This design was run with a modified .lib file in place of the original IHP SG13G2 PDK's. Gate delays, capacitances and power were changed (see the excerpt below), so these are not the results of the original IHP SG13G2. The PDK's .lef, .gds and wire RC files are unchanged.

$ cat src/rtl/scan_mux_pkg.sv
// Shared definitions for the scanning multiplexer: mode encodings and the
// next-enabled-channel search used by scan_next_sel.
package scan_mux_pkg;

  localparam logic [1:0] MODE_MANUAL = 2'd0;
  localparam logic [1:0] MODE_AUTO   = 2'd1;
  localparam logic [1:0] MODE_HOLD   = 2'd2;

  // Upper bound on channel count handled by find_next; CHANNELS must not exceed it.
  localparam int unsigned MaxSelW     = 6;
  localparam int unsigned MaxChannels = 1 << MaxSelW;

  typedef struct packed {
    logic [MaxSelW-1:0] idx;
    logic               wrap;
    logic               any_en;
  } next_sel_t;

  // Searches cur+1 .. n-1, then 0 .. cur for the first set mask bit. With no bit
  // set, idx stays at cur and any_en is low. wrap marks idx <= cur, which covers
  // a lone enabled channel finding itself.
  function automatic next_sel_t find_next(input logic [MaxSelW-1:0]     cur,
                                          input logic [MaxChannels-1:0] mask,
                                          input int unsigned            n);
    next_sel_t   res;
    logic [31:0] j;
    logic        found;
    res   = '0;
    found = 1'b0;
    for (int unsigned i = 1; i <= MaxChannels; i++) begin
      j = 32'(cur) + i;
      if (j >= n) j = j - n;
      if ((i <= n) && !found && mask[j[MaxSelW-1:0]]) begin
        found   = 1'b1;
        res.idx = j[MaxSelW-1:0];
      end
    end
    if (!found) res.idx = cur;
    res.any_en = found;
    res.wrap   = found && (res.idx <= cur);
    return res;
  endfunction

endpackage

$ cat src/rtl/scan_next_sel.sv
// Combinational finder for the next enabled channel after cur_sel_i, with a flag
// for wrapping past the highest channel.
module scan_next_sel
  import scan_mux_pkg::*;
#(
  parameter int unsigned CHANNELS = 8,
  parameter int unsigned SEL_W    = $clog2(CHANNELS)
) (
  input  logic [SEL_W-1:0]    cur_sel_i,
  input  logic [CHANNELS-1:0] en_mask_i,
  output logic [SEL_W-1:0]    next_sel_o,
  output logic                wrap_o,
  output logic                any_en_o
);

  next_sel_t res;

  // Single-cycle search over all channel positions.
  always_comb begin
    res = find_next(MaxSelW'(cur_sel_i), MaxChannels'(en_mask_i), CHANNELS);
  end

  assign next_sel_o = SEL_W'(res.idx);
  assign wrap_o     = res.wrap;
  assign any_en_o   = res.any_en;

endmodule

$ cat src/rtl/scan_mux_n.sv
// N-channel, W-bit registered multiplexer with manual select, auto-scan with a
// programmable dwell, and hold. Outputs update one edge after inputs are sampled.
module scan_mux_n
  import scan_mux_pkg::*;
#(
  parameter int unsigned CHANNELS = 8,
  parameter int unsigned WIDTH    = 1,
  parameter int unsigned SEL_W    = $clog2(CHANNELS),
  parameter int unsigned DWELL_W  = 8
) (
  input  logic                      clk,
  input  logic                      rst,
  input  logic [CHANNELS*WIDTH-1:0] data_in,
  input  logic [1:0]                mode,
  input  logic [SEL_W-1:0]          sel_in,
  input  logic [DWELL_W-1:0]        dwell,
  input  logic [CHANNELS-1:0]       en_mask,
  output logic [WIDTH-1:0]          data_out,
  output logic [SEL_W-1:0]          sel_out,
  output logic                      valid_out,
  output logic                      wrap_out
);

  // Pad mask and data to the full select range so any sel_in indexes safely;
  // padded channels read as disabled with zero data.
  localparam int unsigned NPad = 1 << SEL_W;
  localparam int unsigned PadW = NPad * WIDTH;

  logic [NPad-1:0] mask_pad;
  logic [PadW-1:0] data_pad;

  assign mask_pad = NPad'(en_mask);
  assign data_pad = PadW'(data_in);

  logic [WIDTH-1:0]   data_q, data_d;
  logic [SEL_W-1:0]   sel_q, sel_d;
  logic               valid_q, valid_d;
  logic               wrap_q, wrap_d;
  logic [SEL_W-1:0]   cur_sel_q, cur_sel_d;
  logic [DWELL_W-1:0] dwell_cnt_q, dwell_cnt_d;

  logic [SEL_W-1:0] next_sel;
  logic             next_wrap;
  logic             any_en;
  logic             sel_in_range;
  logic             manual_ok;

  if (NPad == CHANNELS) begin : g_full_range
    assign sel_in_range = 1'b1;
  end else begin : g_part_range
    assign sel_in_range = (sel_in < SEL_W'(CHANNELS));
  end

  assign manual_ok = sel_in_range & mask_pad[sel_in];

  scan_next_sel #(
    .CHANNELS (CHANNELS)
  ) u_next_sel (
    .cur_sel_i  (cur_sel_q),
    .en_mask_i  (en_mask),
    .next_sel_o (next_sel),
    .wrap_o     (next_wrap),
    .any_en_o   (any_en)
  );

  // Mode decode and next-state for outputs, scan pointer and dwell counter.
  always_comb begin
    data_d      = data_q;
    sel_d       = sel_q;
    valid_d     = valid_q;
    wrap_d      = 1'b0;
    cur_sel_d   = cur_sel_q;
    dwell_cnt_d = dwell_cnt_q;
    case (mode)
      MODE_MANUAL: begin
        sel_d       = sel_in;
        valid_d     = manual_ok;
        data_d      = manual_ok ? data_pad[sel_in*WIDTH +: WIDTH] : '0;
        dwell_cnt_d = '0;
        if (sel_in_range) cur_sel_d = sel_in;
      end
      MODE_AUTO: begin
        sel_d   = cur_sel_q;
        valid_d = mask_pad[cur_sel_q];
        data_d  = any_en ? data_pad[cur_sel_q*WIDTH +: WIDTH] : '0;
        // Equality only: a count above a newly lowered dwell runs on and wraps.
        if (dwell_cnt_q == dwell) begin
          dwell_cnt_d = '0;
          if (any_en) begin
            cur_sel_d = next_sel;
            wrap_d    = next_wrap;
          end
        end else begin
          dwell_cnt_d = dwell_cnt_q + DWELL_W'(1);
        end
      end
      default: begin
        // HOLD and the reserved encoding freeze everything; wrap_d already low.
      end
    endcase
  end

  // State register with synchronous reset taking priority over every mode.
  always_ff @(posedge clk) begin
    if (rst) begin
      data_q      <= '0;
      sel_q       <= '0;
      valid_q     <= 1'b0;
      wrap_q      <= 1'b0;
      cur_sel_q   <= '0;
      dwell_cnt_q <= '0;
    end else begin
      data_q      <= data_d;
      sel_q       <= sel_d;
      valid_q     <= valid_d;
      wrap_q      <= wrap_d;
      cur_sel_q   <= cur_sel_d;
      dwell_cnt_q <= dwell_cnt_d;
    end
  end

  assign data_out  = data_q;
  assign sel_out   = sel_q;
  assign valid_out = valid_q;
  assign wrap_out  = wrap_q;

endmodule

$ cat config.mk
export PLATFORM = ihp-sg13g2
export DESIGN_NAME = scan_mux_n
export DESIGN_NICKNAME = d
export VERILOG_FILES = /design/src/rtl/scan_mux_pkg.sv /design/src/rtl/scan_next_sel.sv /design/src/rtl/scan_mux_n.sv
export SDC_FILE = /design/constraint.sdc
export NUM_CORES = 1
export LEC_CHECK = 0
export ABC_AREA = 1
export BUFFER_PORTS_ARGS = -buffer_cell sg13g2_buf_4
export CORE_ASPECT_RATIO = 0.8
export CORE_UTILIZATION = 55
export DETAILED_ROUTE_END_ITERATION = 16
export LIB_FILES = /design/modified/sg13g2_stdcell_typ_1p20V_25C.lib
export PLACE_DENSITY = 0.89
export SYNTH_ARGS = -nofsm -noshare
export SYNTH_HDL_FRONTEND = slang
export SYNTH_SLANG_ARGS = --single-unit
export TNS_END_PERCENT = 20
$ cat constraint.sdc
create_clock -name clk -period 4.6 [get_ports clk]
set_input_delay 1.38 -clock clk [delete_from_list [all_inputs] [get_ports clk]]
set_output_delay 1.38 -clock clk [all_outputs]
set_load 0.005 [all_outputs]
$ cat ihp-sg13g2_excerpts/config.mk
# Excerpt of ihp-sg13g2/config.mk
# A value set with ?= is a default, which the design's own settings replace.
export DONT_USE_CELLS += \
sg13g2_lgcp_1 \
sg13g2_sighold \
sg13g2_slgcp_1 \
sg13g2_dfrbp_2
export MIN_ROUTING_LAYER    ?= Metal2
export MAX_ROUTING_LAYER    ?= Metal5
$ cat ihp-sg13g2_excerpts/tech.lef
# Excerpt of ihp-sg13g2/lef/sg13g2_tech.lef
LAYER Metal2
  TYPE ROUTING ;
  DIRECTION VERTICAL ;
  PITCH 0.48 ;
  WIDTH 0.20 ;
END Metal2
LAYER Metal3
  TYPE ROUTING ;
  DIRECTION HORIZONTAL ;
  PITCH 0.42 ;
  WIDTH 0.20 ;
END Metal3
LAYER Metal4
  TYPE ROUTING ;
  DIRECTION VERTICAL ;
  PITCH 0.48 ;
  WIDTH 0.20 ;
END Metal4
LAYER Metal5
  TYPE ROUTING ;
  DIRECTION HORIZONTAL ;
  PITCH 0.42 ;
  WIDTH 0.20 ;
END Metal5
# Excerpt of ihp-sg13g2/lef/sg13g2_stdcell.lef
SITE CoreSite
  CLASS CORE ;
  SIZE 0.48 BY 3.78 ;
END CoreSite
$ cat ihp-sg13g2_excerpts/setRC.tcl
# Excerpt of ihp-sg13g2/setRC.tcl
# kohm/um and pF/um, for estimates until the routed wires are extracted.
set_layer_rc -layer Metal2 -resistance 2.53519E-03 -capacitance 1.69121E-04
set_layer_rc -layer Metal3 -resistance 1.54329E-03 -capacitance 1.82832E-04
set_layer_rc -layer Metal4 -resistance 6.31424E-04 -capacitance 1.66454E-04
set_layer_rc -layer Metal5 -resistance 6.84051E-04 -capacitance 8.57431E-05
set_wire_rc -signal -resistance 2.07259E-03 -capacitance 1.73072E-04
set_wire_rc -clock -resistance 2.48603E-03 -capacitance 1.44812E-04
$ cat ihp-sg13g2_excerpts/modified/cells.lib
/* modified .lib: these are not the original PDK's values */
/* An excerpt, not the whole library; the values are the modified ones that the flow read. It holds,
   for a selection of cell families, the type with the most total area after synthesis. It also
   covers part of the worst setup path after synthesis. Some of that path's arcs have their delay
   table, with only the index points near the path's slews and loads. Further tables are examples,
   with their first few index points only. Everything else is left out. */
/* /design/modified/sg13g2_stdcell_typ_1p20V_25C.lib (modified) */
library (sg13g2_stdcell_typ_1p20V_25C) {
  delay_model : table_lookup;
  capacitive_load_unit (1,pf);
  leakage_power_unit : "1pW";
  time_unit : "1ns";
  voltage_unit : "1V";
  nom_voltage : 1.2;
  power_lut_template (POWER_7x7ds1) {
    variable_1 : input_transition_time;
    variable_2 : total_output_net_capacitance;
  }
  lu_table_template (TIMING_DELAY_7x7ds1) {
    variable_1 : input_net_transition;
    variable_2 : total_output_net_capacitance;
  }
  power_lut_template (passive_POWER_7x1ds1) {
    variable_1 : input_transition_time;
  }
  cell (sg13g2_a21oi_1) {
    area : 9.072;
    cell_leakage_power : 67.5414;
    pin (Y) {
      direction : "output";
      function : "!((A1*A2)+B1)";
      timing () {
        related_pin : "A2";
        timing_sense : negative_unate;
        timing_type : combinational;
        cell_fall (TIMING_DELAY_7x7ds1) {
          index_1 ("0.0186, 0.0966");
          index_2 ("0.001, 0.0234");
          values ( \
            "0.0279849, 0.0884755", \
            "0.0464161, 0.112373" \
          );
        }
      }
      internal_power () {
        related_pin : "B1";
        rise_power (POWER_7x7ds1) {
          index_1 ("0.0186, 0.0966");
          index_2 ("0.001, 0.0234, 0.039");
          values ( \
            "0.00326307, 0.00391413, 0.00385407", \
            "0.00317658, 0.00355201, 0.0036219" \
          );
        }
      }
    }
    pin (A1) {
      direction : "input";
      capacitance : 0.00349615;
      rise_capacitance : 0.00346367;
      fall_capacitance : 0.00352863;
    }
    pin (A2) {
      direction : "input";
      capacitance : 0.00353741;
      rise_capacitance : 0.00359115;
      fall_capacitance : 0.00348367;
    }
    pin (B1) {
      direction : "input";
      capacitance : 0.00333882;
      rise_capacitance : 0.00342061;
      fall_capacitance : 0.00325704;
    }
  }
  cell (sg13g2_a21oi_2) {
    area : 14.5152;
    pin (Y) {
      direction : "output";
      function : "!((A1*A2)+B1)";
      timing () {
        related_pin : "A1";
        timing_sense : negative_unate;
        timing_type : combinational;
        cell_fall (TIMING_DELAY_7x7ds1) {
          index_1 ("0.0186, 0.0966");
          index_2 ("0.001, 0.0468");
          values ( \
            "0.0231005, 0.0855226", \
            "0.0407833, 0.112422" \
          );
        }
      }
    }
    pin (A1) {
      direction : "input";
      capacitance : 0.00674313;
      rise_capacitance : 0.00667941;
      fall_capacitance : 0.00680683;
    }
    pin (A2) {
      direction : "input";
      capacitance : 0.00705312;
      rise_capacitance : 0.00715878;
      fall_capacitance : 0.00694747;
    }
    pin (B1) {
      direction : "input";
      capacitance : 0.00654253;
      rise_capacitance : 0.00670671;
      fall_capacitance : 0.00637833;
    }
  }
  cell (sg13g2_and3_1) {
    area : 12.7008;
    cell_leakage_power : 146.662;
    pin (X) {
      direction : "output";
      function : "(A*B*C)";
      timing () {
        related_pin : "A";
        timing_sense : positive_unate;
        timing_type : combinational;
        cell_rise (TIMING_DELAY_7x7ds1) {
          index_1 ("0.0186, 0.0966, 0.174");
          index_2 ("0.001, 0.0234, 0.039");
          values ( \
            "0.109678, 0.20192, 0.255555", \
            "0.148474, 0.241338, 0.295324", \
            "0.176716, 0.271452, 0.325465" \
          );
        }
      }
    }
    pin (A) {
      direction : "input";
      capacitance : 0.00294144;
      rise_capacitance : 0.00293318;
      fall_capacitance : 0.00294968;
    }
    pin (B) {
      direction : "input";
      capacitance : 0.00291672;
      rise_capacitance : 0.00296557;
      fall_capacitance : 0.00286786;
    }
    pin (C) {
      direction : "input";
      capacitance : 0.00292608;
      rise_capacitance : 0.00298887;
      fall_capacitance : 0.00286329;
    }
  }
  cell (sg13g2_buf_8) {
    area : 23.5872;
    cell_leakage_power : 477.956;
    pin (X) {
      direction : "output";
      function : "A";
      timing () {
        related_pin : "A";
        timing_sense : positive_unate;
        timing_type : combinational;
        cell_rise (TIMING_DELAY_7x7ds1) {
          index_1 ("0.0186, 0.0966, 0.174");
          index_2 ("0.001, 0.1872, 0.312");
          values ( \
            "0.0597813, 0.137721, 0.184658", \
            "0.100236, 0.179434, 0.226212", \
            "0.126555, 0.207854, 0.254532" \
          );
        }
      }
    }
    pin (A) {
      direction : "input";
      capacitance : 0.00865144;
      rise_capacitance : 0.00879594;
      fall_capacitance : 0.00850695;
    }
  }
  cell (sg13g2_dfrbpq_1) {
    area : 48.9888;
    cell_leakage_power : 474.78;
    pin (Q) {
      direction : "output";
      function : "IQ";
      timing () {
        related_pin : "CLK";
        timing_sense : non_unate;
        timing_type : rising_edge;
        cell_rise (TIMING_DELAY_7x7ds1) {
          index_1 ("0.0186, 0.0966, 0.174");
          index_2 ("0.001, 0.0234, 0.039");
          values ( \
            "0.128176, 0.181676, 0.217195", \
            "0.158984, 0.212956, 0.24857", \
            "0.180033, 0.233905, 0.26951" \
          );
        }
      }
    }
    pin (CLK) {
      direction : "input";
      capacitance : 0.00290816;
      rise_capacitance : 0.00311782;
      fall_capacitance : 0.00266357;
      internal_power () {
        rise_power (passive_POWER_7x1ds1) {
          index_1 ("0.0186, 0.0966");
          values ( \
            "0.0162388, 0.0156709" \
          );
        }
      }
    }
    pin (D) {
      direction : "input";
      capacitance : 0.0014906;
      rise_capacitance : 0.00148001;
      fall_capacitance : 0.00150121;
    }
    pin (RESET_B) {
      direction : "input";
      capacitance : 0.00534099;
      rise_capacitance : 0.00535142;
      fall_capacitance : 0.0053323;
    }
    ff (IQ,IQN) {
      clear : "RESET_B'";
      clocked_on : "CLK";
      next_state : "D";
    }
  }
  cell (sg13g2_inv_1) {
    area : 5.4432;
    cell_leakage_power : 32.7617;
    pin (Y) {
      direction : "output";
      function : "!(A)";
      timing () {
        related_pin : "A";
        timing_sense : negative_unate;
        timing_type : combinational;
        cell_rise (TIMING_DELAY_7x7ds1) {
          index_1 ("0.0186, 0.0966");
          index_2 ("0.001, 0.0234, 0.039");
          values ( \
            "0.024472, 0.101027, 0.152483", \
            "0.0474017, 0.151581, 0.205087" \
          );
        }
      }
    }
    pin (A) {
      direction : "input";
      capacitance : 0.00412913;
      rise_capacitance : 0.00420365;
      fall_capacitance : 0.00405462;
    }
  }
  cell (sg13g2_nand2_1) {
    area : 7.2576;
    cell_leakage_power : 38.1854;
    pin (Y) {
      direction : "output";
      function : "!(A*B)";
      internal_power () {
        related_pin : "B";
        rise_power (POWER_7x7ds1) {
          index_1 ("0.0186, 0.0966, 0.174");
          index_2 ("0.001, 0.0234, 0.039");
          values ( \
            "0.00220587, 0.00237271, 0.0023448", \
            "0.00203336, 0.00221878, 0.00222465", \
            "0.00216492, 0.00214904, 0.002191" \
          );
        }
      }
    }
    pin (A) {
      direction : "input";
      capacitance : 0.00285707;
      rise_capacitance : 0.00289836;
      fall_capacitance : 0.00281578;
    }
    pin (B) {
      direction : "input";
      capacitance : 0.00294834;
      rise_capacitance : 0.00306507;
      fall_capacitance : 0.0028316;
    }
  }
  cell (sg13g2_nand2_2) {
    area : 10.8864;
    pin (Y) {
      direction : "output";
      function : "!(A*B)";
      timing () {
        related_pin : "A";
        timing_sense : negative_unate;
        timing_type : combinational;
        cell_fall (TIMING_DELAY_7x7ds1) {
          index_1 ("0.0966, 0.174");
          index_2 ("0.001, 0.0468, 0.078");
          values ( \
            "0.0579104, 0.202163, 0.282257", \
            "0.0719467, 0.244953, 0.329961" \
          );
        }
      }
    }
    pin (A) {
      direction : "input";
      capacitance : 0.0055357;
      rise_capacitance : 0.00562738;
      fall_capacitance : 0.00544404;
    }
    pin (B) {
      direction : "input";
      capacitance : 0.005656;
      rise_capacitance : 0.00589279;
      fall_capacitance : 0.00541921;
    }
  }
  cell (sg13g2_nor2_1) {
    area : 7.2576;
    cell_leakage_power : 74.6312;
    pin (Y) {
      direction : "output";
      function : "!(A+B)";
    }
    pin (A) {
      direction : "input";
      capacitance : 0.00349678;
      rise_capacitance : 0.00346401;
      fall_capacitance : 0.00352956;
    }
    pin (B) {
      direction : "input";
      capacitance : 0.00335692;
      rise_capacitance : 0.00344169;
      fall_capacitance : 0.00327214;
    }
  }
  cell (sg13g2_nor2b_1) {
    area : 9.072;
    pin (Y) {
      direction : "output";
      function : "!(A+!B_N)";
      timing () {
        related_pin : "B_N";
        timing_sense : positive_unate;
        timing_type : combinational;
        cell_rise (TIMING_DELAY_7x7ds1) {
          index_1 ("0.0186, 0.0966, 0.174");
          index_2 ("0.001, 0.0234");
          values ( \
            "0.0589503, 0.166623", \
            "0.0864518, 0.194328", \
            "0.104131, 0.212155" \
          );
        }
      }
    }
    pin (A) {
      direction : "input";
      capacitance : 0.003362;
      rise_capacitance : 0.00344699;
      fall_capacitance : 0.00327702;
    }
    pin (B_N) {
      direction : "input";
      capacitance : 0.00260582;
      rise_capacitance : 0.00264055;
      fall_capacitance : 0.0025711;
    }
  }
  cell (sg13g2_o21ai_1) {
    area : 9.072;
    cell_leakage_power : 70.9184;
    pin (Y) {
      direction : "output";
      function : "!((A1+A2)*B1)";
      timing () {
        related_pin : "A1";
        timing_sense : negative_unate;
        timing_type : combinational;
        cell_rise (TIMING_DELAY_7x7ds1) {
          index_1 ("0.0186, 0.0966, 0.174");
          index_2 ("0.001, 0.0234, 0.039");
          values ( \
            "0.0715204, 0.239281, 0.354153", \
            "0.102023, 0.273954, 0.389129", \
            "0.121856, 0.303629, 0.419225" \
          );
        }
      }
    }
    pin (A1) {
      direction : "input";
      capacitance : 0.00485503;
      rise_capacitance : 0.00498842;
      fall_capacitance : 0.00472164;
    }
    pin (A2) {
      direction : "input";
      capacitance : 0.00481046;
      rise_capacitance : 0.00507966;
      fall_capacitance : 0.00454127;
    }
    pin (B1) {
      direction : "input";
      capacitance : 0.00462187;
      rise_capacitance : 0.00475145;
      fall_capacitance : 0.00449228;
    }
  }
  cell (sg13g2_tiehi) {
    area : 7.2576;
    cell_leakage_power : 52.2595;
    pin (L_HI) {
      direction : "output";
      function : "1";
    }
  }
  cell (sg13g2_xor2_1) {
    area : 14.5152;
    cell_leakage_power : 133.068;
    pin (X) {
      direction : "output";
      function : "(A^B)";
      timing () {
        related_pin : "A";
        timing_sense : non_unate;
        timing_type : combinational;
        cell_rise (TIMING_DELAY_7x7ds1) {
          index_1 ("0.0186, 0.0966, 0.174");
          index_2 ("0.001, 0.0234, 0.039");
          values ( \
            "0.0458064, 0.14872, 0.219206", \
            "0.0681249, 0.174538, 0.245253", \
            "0.081783, 0.196271, 0.267578" \
          );
        }
      }
    }
    pin (A) {
      direction : "input";
      capacitance : 0.00586018;
      rise_capacitance : 0.00592992;
      fall_capacitance : 0.00579042;
    }
    pin (B) {
      direction : "input";
      capacitance : 0.00523832;
      rise_capacitance : 0.00532111;
      fall_capacitance : 0.00515554;
    }
  }
}
(results with the modified .lib)
# Yosys cells after proc, flatten, opt, wreduce, memory -nomap -nowiden
# Index checks and enable logic that the tools add are counted.
# word_totals
out_inout_bits,6
regBits,17
input_bits,31
wordCells,125
# op_classes
n_reduce_logical,19
mux,55
order_cmp,19
add_sub_neg,17
eq_ne,4
bitwise,3
n_shift,2
# op_table
cell,count
32-bit by 4-bit >= comparator with 1-bit output (second input constant),8
6-bit two-way mux,17
6-bit by 7-bit less-than comparator with 1-bit output (second input constant),8
1-bit binary-select mux with 6-bit select,8
6-bit by 4-bit subtractor with 6-bit output (second input constant),8
1-bit two-way mux,20
3-bit by 3-bit adder with 4-bit output (second input constant),4
8-bit one-hot mux with 2 select lines,1
8-bit by 4-bit indexed part select with 1-bit output,2
3-bit one-hot mux with 2 select lines,2
3-bit by 2-bit adder with 4-bit output (second input constant),2
8-bit by 1-bit adder with 8-bit output (second input constant),1
8-bit equality test,1
1-bit logical AND,8
3-bit by 4-bit less-than comparator with 1-bit output (second input constant),2
8-bit two-way mux,1
1-bit zero test,7
1-bit binary-select mux with 3-bit select,2
6-bit by 3-bit <= comparator with 1-bit output,1
3-bit two-way mux,2
3-bit by 4-bit adder with 5-bit output (second input constant),1
3-bit by 1-bit adder with 4-bit output (second input constant),1
2-bit inequality test (second input constant),2
1-bit one-hot mux with 2 select lines,2
other kinds (6),8

# Depth between registers and ports, before layout
# depth
word_depth,31
mapped_depth,18
depth_no_buf,17

# Modules after synthesis
# Synthesis repeated with hierarchy kept, for this count alone.
# hier_totals
cells_unflattened,325
area_unflattened_um2,3517.8
# by_module_without_submodules
mod,area_per_inst_um2,n_inst,seq_area_each_um2,cells_per_inst
scan_mux_n,2362.2,1,832.8,191
scan_next_sel,1155.7,1,0.0,134

# Least setup slack after synthesis
# Ideal clock, no wire load.
# synth_timing
kind,input port to flip-flop
start,in en_mask[6]
end,reg cur_sel_q[0]
path_slack_ns,2.192
required_time_ns,4.503
stages,15
arrival_time_ns,2.311
setup_ns,0.097
n_path_buf,0
path_cell_list,inv_1 > a21oi_1 > nand2_1 > a21oi_1 > nor2_1 > inv_4 > nor3_2 > nand2_2 > nor2_2 > a21oi_2 > nor2b_2 > nor2_2 > nor2_1 > a21oi_2 > nor2b_1
# synth_via
elab_chain_len,28
elab_cells_between_ends,52
cone_classes,eq/ne: 1; mux: 36; reduce/logical: 15
# synth_lines
item,line,source
"start, declared",scan_mux_n.sv:17,"input logic [CHANNELS-1:0] en_mask,"
1-bit binary-select mux with 6-bit select,scan_mux_pkg.sv:33,if ((i <= n) && !found && mask[j[MaxSelW-1:0]]) begin
1-bit two-way mux (implied by the code),scan_mux_pkg.sv:33,
1-bit two-way mux,scan_mux_pkg.sv:33,
1-bit zero test,scan_mux_pkg.sv:33,
1-bit logical AND,scan_mux_pkg.sv:33,
1-bit two-way mux,scan_mux_pkg.sv:33,
1-bit zero test,scan_mux_pkg.sv:33,
1-bit logical AND,scan_mux_pkg.sv:33,
[... 12 more ...],n/a,
1-bit two-way mux,scan_mux_pkg.sv:33,
1-bit zero test,scan_mux_pkg.sv:33,
1-bit logical AND,scan_mux_pkg.sv:33,
6-bit two-way mux / 1-bit two-way mux (equally long branches),scan_mux_pkg.sv:33,
6-bit two-way mux,scan_mux_pkg.sv:38,if (!found) res.idx = cur;
3-bit two-way mux,scan_mux_n.sv:89,if (any_en) begin
3-bit two-way mux,scan_mux_n.sv:87,if (dwell_cnt_q == dwell) begin
3-bit one-hot mux with 2 select lines,scan_mux_n.sv:74,case (mode)
"end signal, assigned",scan_mux_n.sv:117,cur_sel_q <= cur_sel_d;
"end, declared",scan_mux_n.sv:39,"logic [SEL_W-1:0] cur_sel_q, cur_sel_d;"
# Parallel ways exist; a longest one is shown, timed or not. The select of a mux whose other input is x is not followed.
# A chain may end at the register's enable or synchronous reset.

# Worst setup path after layout
# layout_timing
start,in en_mask[5]
end,reg wrap_q (netlist: wrap_out)
# layout_via
elab_chain_len,27
elab_cells_between_ends,51
cone_classes,order compare: 1; mux: 33; bitwise: 1; reduce/logical: 16
# layout_lines
item,line,source
1-bit binary-select mux with 6-bit select,scan_mux_pkg.sv:33,
1-bit two-way mux (implied by the code),scan_mux_pkg.sv:33,
1-bit two-way mux,scan_mux_pkg.sv:33,
1-bit zero test,scan_mux_pkg.sv:33,
1-bit logical AND,scan_mux_pkg.sv:33,
1-bit two-way mux,scan_mux_pkg.sv:33,
1-bit zero test,scan_mux_pkg.sv:33,
1-bit logical AND,scan_mux_pkg.sv:33,
[... 11 more ...],n/a,
1-bit logical AND,scan_mux_pkg.sv:33,
1-bit two-way mux,scan_mux_pkg.sv:33,
1-bit zero test,scan_mux_pkg.sv:33,
1-bit logical AND,scan_mux_pkg.sv:33,
6-bit two-way mux / 1-bit two-way mux (equally long branches),scan_mux_pkg.sv:33,
6-bit two-way mux,scan_mux_pkg.sv:38,
6-bit by 3-bit <= comparator with 1-bit output,scan_mux_pkg.sv:40,res.wrap = found && (res.idx <= cur);
1-bit logical AND,scan_mux_pkg.sv:40,
"end signal, assigned",scan_mux_n.sv:116,wrap_q <= wrap_d;
"end, declared",scan_mux_n.sv:38,"logic wrap_q, wrap_d;"
# Parallel ways exist; a longest one is shown, timed or not. The select of a mux whose other input is x is not followed.

# Use of the excerpt's cells after synthesis
# synth_cells_by_type
lib_cell,count,area_um2
dfrbpq_1,17,832.8
a21oi_1,51,462.7
nand2_1,43,312.1
nor2_1,36,261.3
inv_1,44,239.5
o21ai_1,13,117.9
xor2_1,8,116.1
buf_8,4,94.3
a21oi_2,5,72.6
nor2b_1,6,54.4
nand2_2,4,43.5
and3_1,1,12.7
tiehi,1,7.3
other types (17),59,718.0
total,292,3345.3

# Worst setup path after synthesis, arc by arc
# Ideal clock, no wire load.
# synth_path_start
kind,input port to flip-flop
port_arrival_ns,1.3800
# synth_path_arcs
lib_cell,pins,edge_in_out,input_slew_ns,load_pF,cell_delay_ns,out_arrival_ns
inv_1,A->Y,fall->rise,0.0000,0.0036,0.0271,1.4071
a21oi_1,A2->Y,rise->fall,0.0227,0.0083,0.0486,1.4557
nand2_1,A->Y,fall->rise,0.0437,0.0067,0.0564,1.5122
a21oi_1,A2->Y,rise->fall,0.0637,0.0065,0.0542,1.5664
nor2_1,B->Y,fall->rise,0.0412,0.0164,0.1114,1.6778
inv_4,A->Y,rise->fall,0.1257,0.0200,0.0649,1.7427
nor3_2,A->Y,fall->rise,0.0460,0.0126,0.1070,1.8497
nand2_2,A->Y,rise->fall,0.1006,0.0157,0.1055,1.9552
nor2_2,B->Y,fall->rise,0.0842,0.0130,0.0747,2.0299
a21oi_2,A1->Y,rise->fall,0.0661,0.0063,0.0417,2.0716
nor2b_2,B_N->Y,fall->fall,0.0296,0.0130,0.0745,2.1461
nor2_2,B->Y,fall->rise,0.0311,0.0034,0.0345,2.1806
nor2_1,B->Y,rise->fall,0.0331,0.0068,0.0332,2.2138
a21oi_2,A1->Y,fall->rise,0.0343,0.0026,0.0336,2.2474
nor2b_1,B_N->Y,rise->rise,0.0251,0.0015,0.0635,2.3110
# synth_path_end
arrival_time_ns,2.3110
required_time_ns,4.5031
path_slack_ns,2.1922

(results with the modified .lib)
==> qor.yml <==
dp_hpwl_um: 5600
synth_comb_area_leader: "simple AND/OR/NAND/NOR gates"
clock_latency_ns: 0.21
synth_xor_area_frac: 0.0521
grt_pass1_wl_um: 11200
final.setup_skew_ns: 0.00433
start_util: 0.566
synth-compound-area-share: 0.263
cp.required_ns: 4.72
cp_data_arrival_time_ns: 2.62
io-pin-count: 37
worstMarginPinSlew_ns: 0.221
fillers: 326
start_kind: "input pin"
drt-pass1-iter-count: 4
finalHoldViolCount: 0
ir_drop_mv: 1.38
drt-initial-drc-count: 148
status: "completed"
grt_start_max_net_pins: 9
syn_to_final_growth_pct: 18.3
vias_per_cell: 5.72
setup_tns_ns: 0
cts.hold.buffers_added: 0
numClockSinks: 17
pre_cts_slack_ns: 1.94
core-area_um2: 5910
gp_congestion: 0.483
place_area_um2: 3860
gr-total-overflow: 0
clockBufferDepth: 2
nets: 384
port-buffer-count: 36
worst-setup-path-type: "input pin to register"
antenna_cells: 0
synth_area_per_cell_um2: 11.5
rows: 18
ys_ff_latch: 17
synthCells: 292
vias: 2026
cp-end-kind: "register"
grt_antenna_before_repair: 0
synth_cell_type_count: 30
fin_crit_sh: 0.543
wl_per_cell_um: 18.9
drive_above_1_share: 0.195
cts_setup_buffers: 0
slew_headroom: 0.912
post_cts_resized: 0
cts_made_buffers: 5
fin_area_um2: 3960
hp-class: "register to register"
leakagePower_nw: 117
synth_mux_area_frac: 0
die_w_um: 122
rsz0062_at_grt: "no"
drc: 0
totalWireLength_um: 6690
track_usage: 0.0755
h-tree-depth: 2
cap_violations: 0
drv_fanout: 0
path_clk_slew_ns: 0.04
die_y_um: 105
dieArea_um2: 12800
setup_viol: 0
maxClockFrequency_mhz: 400
hold_ws_ns: 0.252
ys_seq_area_frac: 0.249
period_minus_slack_ns: 2.50
grt_pass1_vias: 1971
clockRootBuffer: "buf_4"
synth_simple_gate_area_frac: 0.293
final.setup.worst_slack_ns: 2.10
yosysWarnings: 1
drv_slew: 0
nWellTaps: 0
ant_nets: 0
cts_tree: "built"
power_density_nw_per_um2: 155
synthesis.area_um2: 3350
cp_max_fo: 4
==> logic make-up (layout without fill, tap and decap cells) <==
kind of cell	Yosys count	in the layout
simple gates	118	118
compound gates	88	88
buf+inv	56	102
flops	17	17
xor+xnor	12	12
other cells	1	17
==> cell type report <==
class / count / area, um2 / area share
inverters: 48 / 272 / 0.0688
tie cells: 17 / 123 / 0.0312
flip-flops and latches: 17 / 833 / 0.210
repair buffers: 46 / 595 / 0.150
multi-input cells: 218 / 2030 / 0.514
clock buffers: 8 / 99.8 / 0.0252
==> sequential cells by signal (all words and copies together) (netlist names) <==
name and flops:
dwell_cnt_q 8, cur_sel_q 3, sel_out 3, data_out 1, valid_out 1, wrap_out 1
==> power breakdown <==
part,switching [mW],internal [mW],total [mW]
Clock,0.0386,0.0831,0.122
Sequential,0.00471,0.304,0.309
Combinational,0.102,0.0804,0.182
Total,0.145,0.467,0.613
==> layer usage <==
| metal | wire length, um | share of wire | global-route usage | vias up |
|---|---|---|---|---|
| Metal5 | 0 | 0 | 0 | - |
| Metal2 | 3470 | 0.52 | 0.184 | 896 |
| Metal4 | 201 | 0.030 | 0 | 0 |
| Metal3 | 3020 | 0.45 | 0.124 | 50 |
| Metal1 | - | - | - | 1080 |
==> worst paths after layout <==
path | cells past startpoint | from | slack [ns] | end
worst max-delay path | 15 | en_mask[5] | 2.10 | wrap_out
worst min-delay path | 2 | dwell_cnt_q[7] | 0.25 | dwell_cnt_q[7]
worst max register to register | 15 | cur_sel_q[0] | 2.75 | wrap_out
worst min register to register | 2 | dwell_cnt_q[7] | 0.25 | dwell_cnt_q[7]
==> critical path, stage by stage <==
cell and delay (ns):
buf_4 0.07, inv_1 0.04, a21oi_1 0.05, nand2_1 0.05, nand2_1 0.11, a21oi_1 0.11, inv_1 0.10, nor3_2 0.13
nand2_2 0.12, nor3_2 0.14, nand2_1 0.13, a21oi_1 0.07, nor2_1 0.04, a21oi_1 0.05, nor2b_1 0.03
==> per-stage QoR <==
step | cells | utilization | power, mW
6_report | 354 | 0.669 | 0.613
5_1_grt | 354 | 0.669 | 0.639
4_1_cts | 354 | 0.669 | 0.611
3_5_place_dp | 346 | 0.653 | 0.491
3_3_place_gp | 346 | 0.653 | 0.487
2_1_floorplan | 308 | - | 0.451
==> Yosys cell counts <==
cell / count / area (um2)
a21oi_1: 51 / 463
inv_1: 44 / 240
nand2_1: 43 / 312
nor2_1: 36 / 261
dfrbpq_1: 17 / 833
o21ai_1: 13 / 118
a22oi_1: 12 / 130
nor3_1: 11 / 99.8
xor2_1: 8 / 116
nor2_2: 6 / 65.3
nor2b_1: 6 / 54.4
a21oi_2: 5 / 72.6
buf_8: 4 / 94.3
nand2_2: 4 / 43.5
xnor2_1: 4 / 58.1
a21o_1: 3 / 38.1
inv_2: 3 / 21.8
nor4_1: 3 / 32.7
a21o_2: 2 / 29.0
a221oi_1: 2 / 29.0
buf_1: 2 / 14.5
buf_16: 2 / 90.7
nand4_1: 2 / 21.8
nor2b_2: 2 / 25.4
nor3_2: 2 / 32.7
and3_1: 1 / 12.7
inv_4: 1 / 10.9
nand2b_1: 1 / 9.07
nand3_1: 1 / 9.07
tiehi: 1 / 7.26
==> placed cells by master, fill, tap and decap left out, drive strengths merged, types with 5 or more instances in the layout <==
cell and instances:
nor2 42, o21ai 13, a21oi 56, nor3 13, tiehi 17, nor2b 8
dfrbpq 17, xor2 8, inv 48, a21o 5, a22oi 12, nand2 47
buf 54
(Power assumes the default switching activity.)
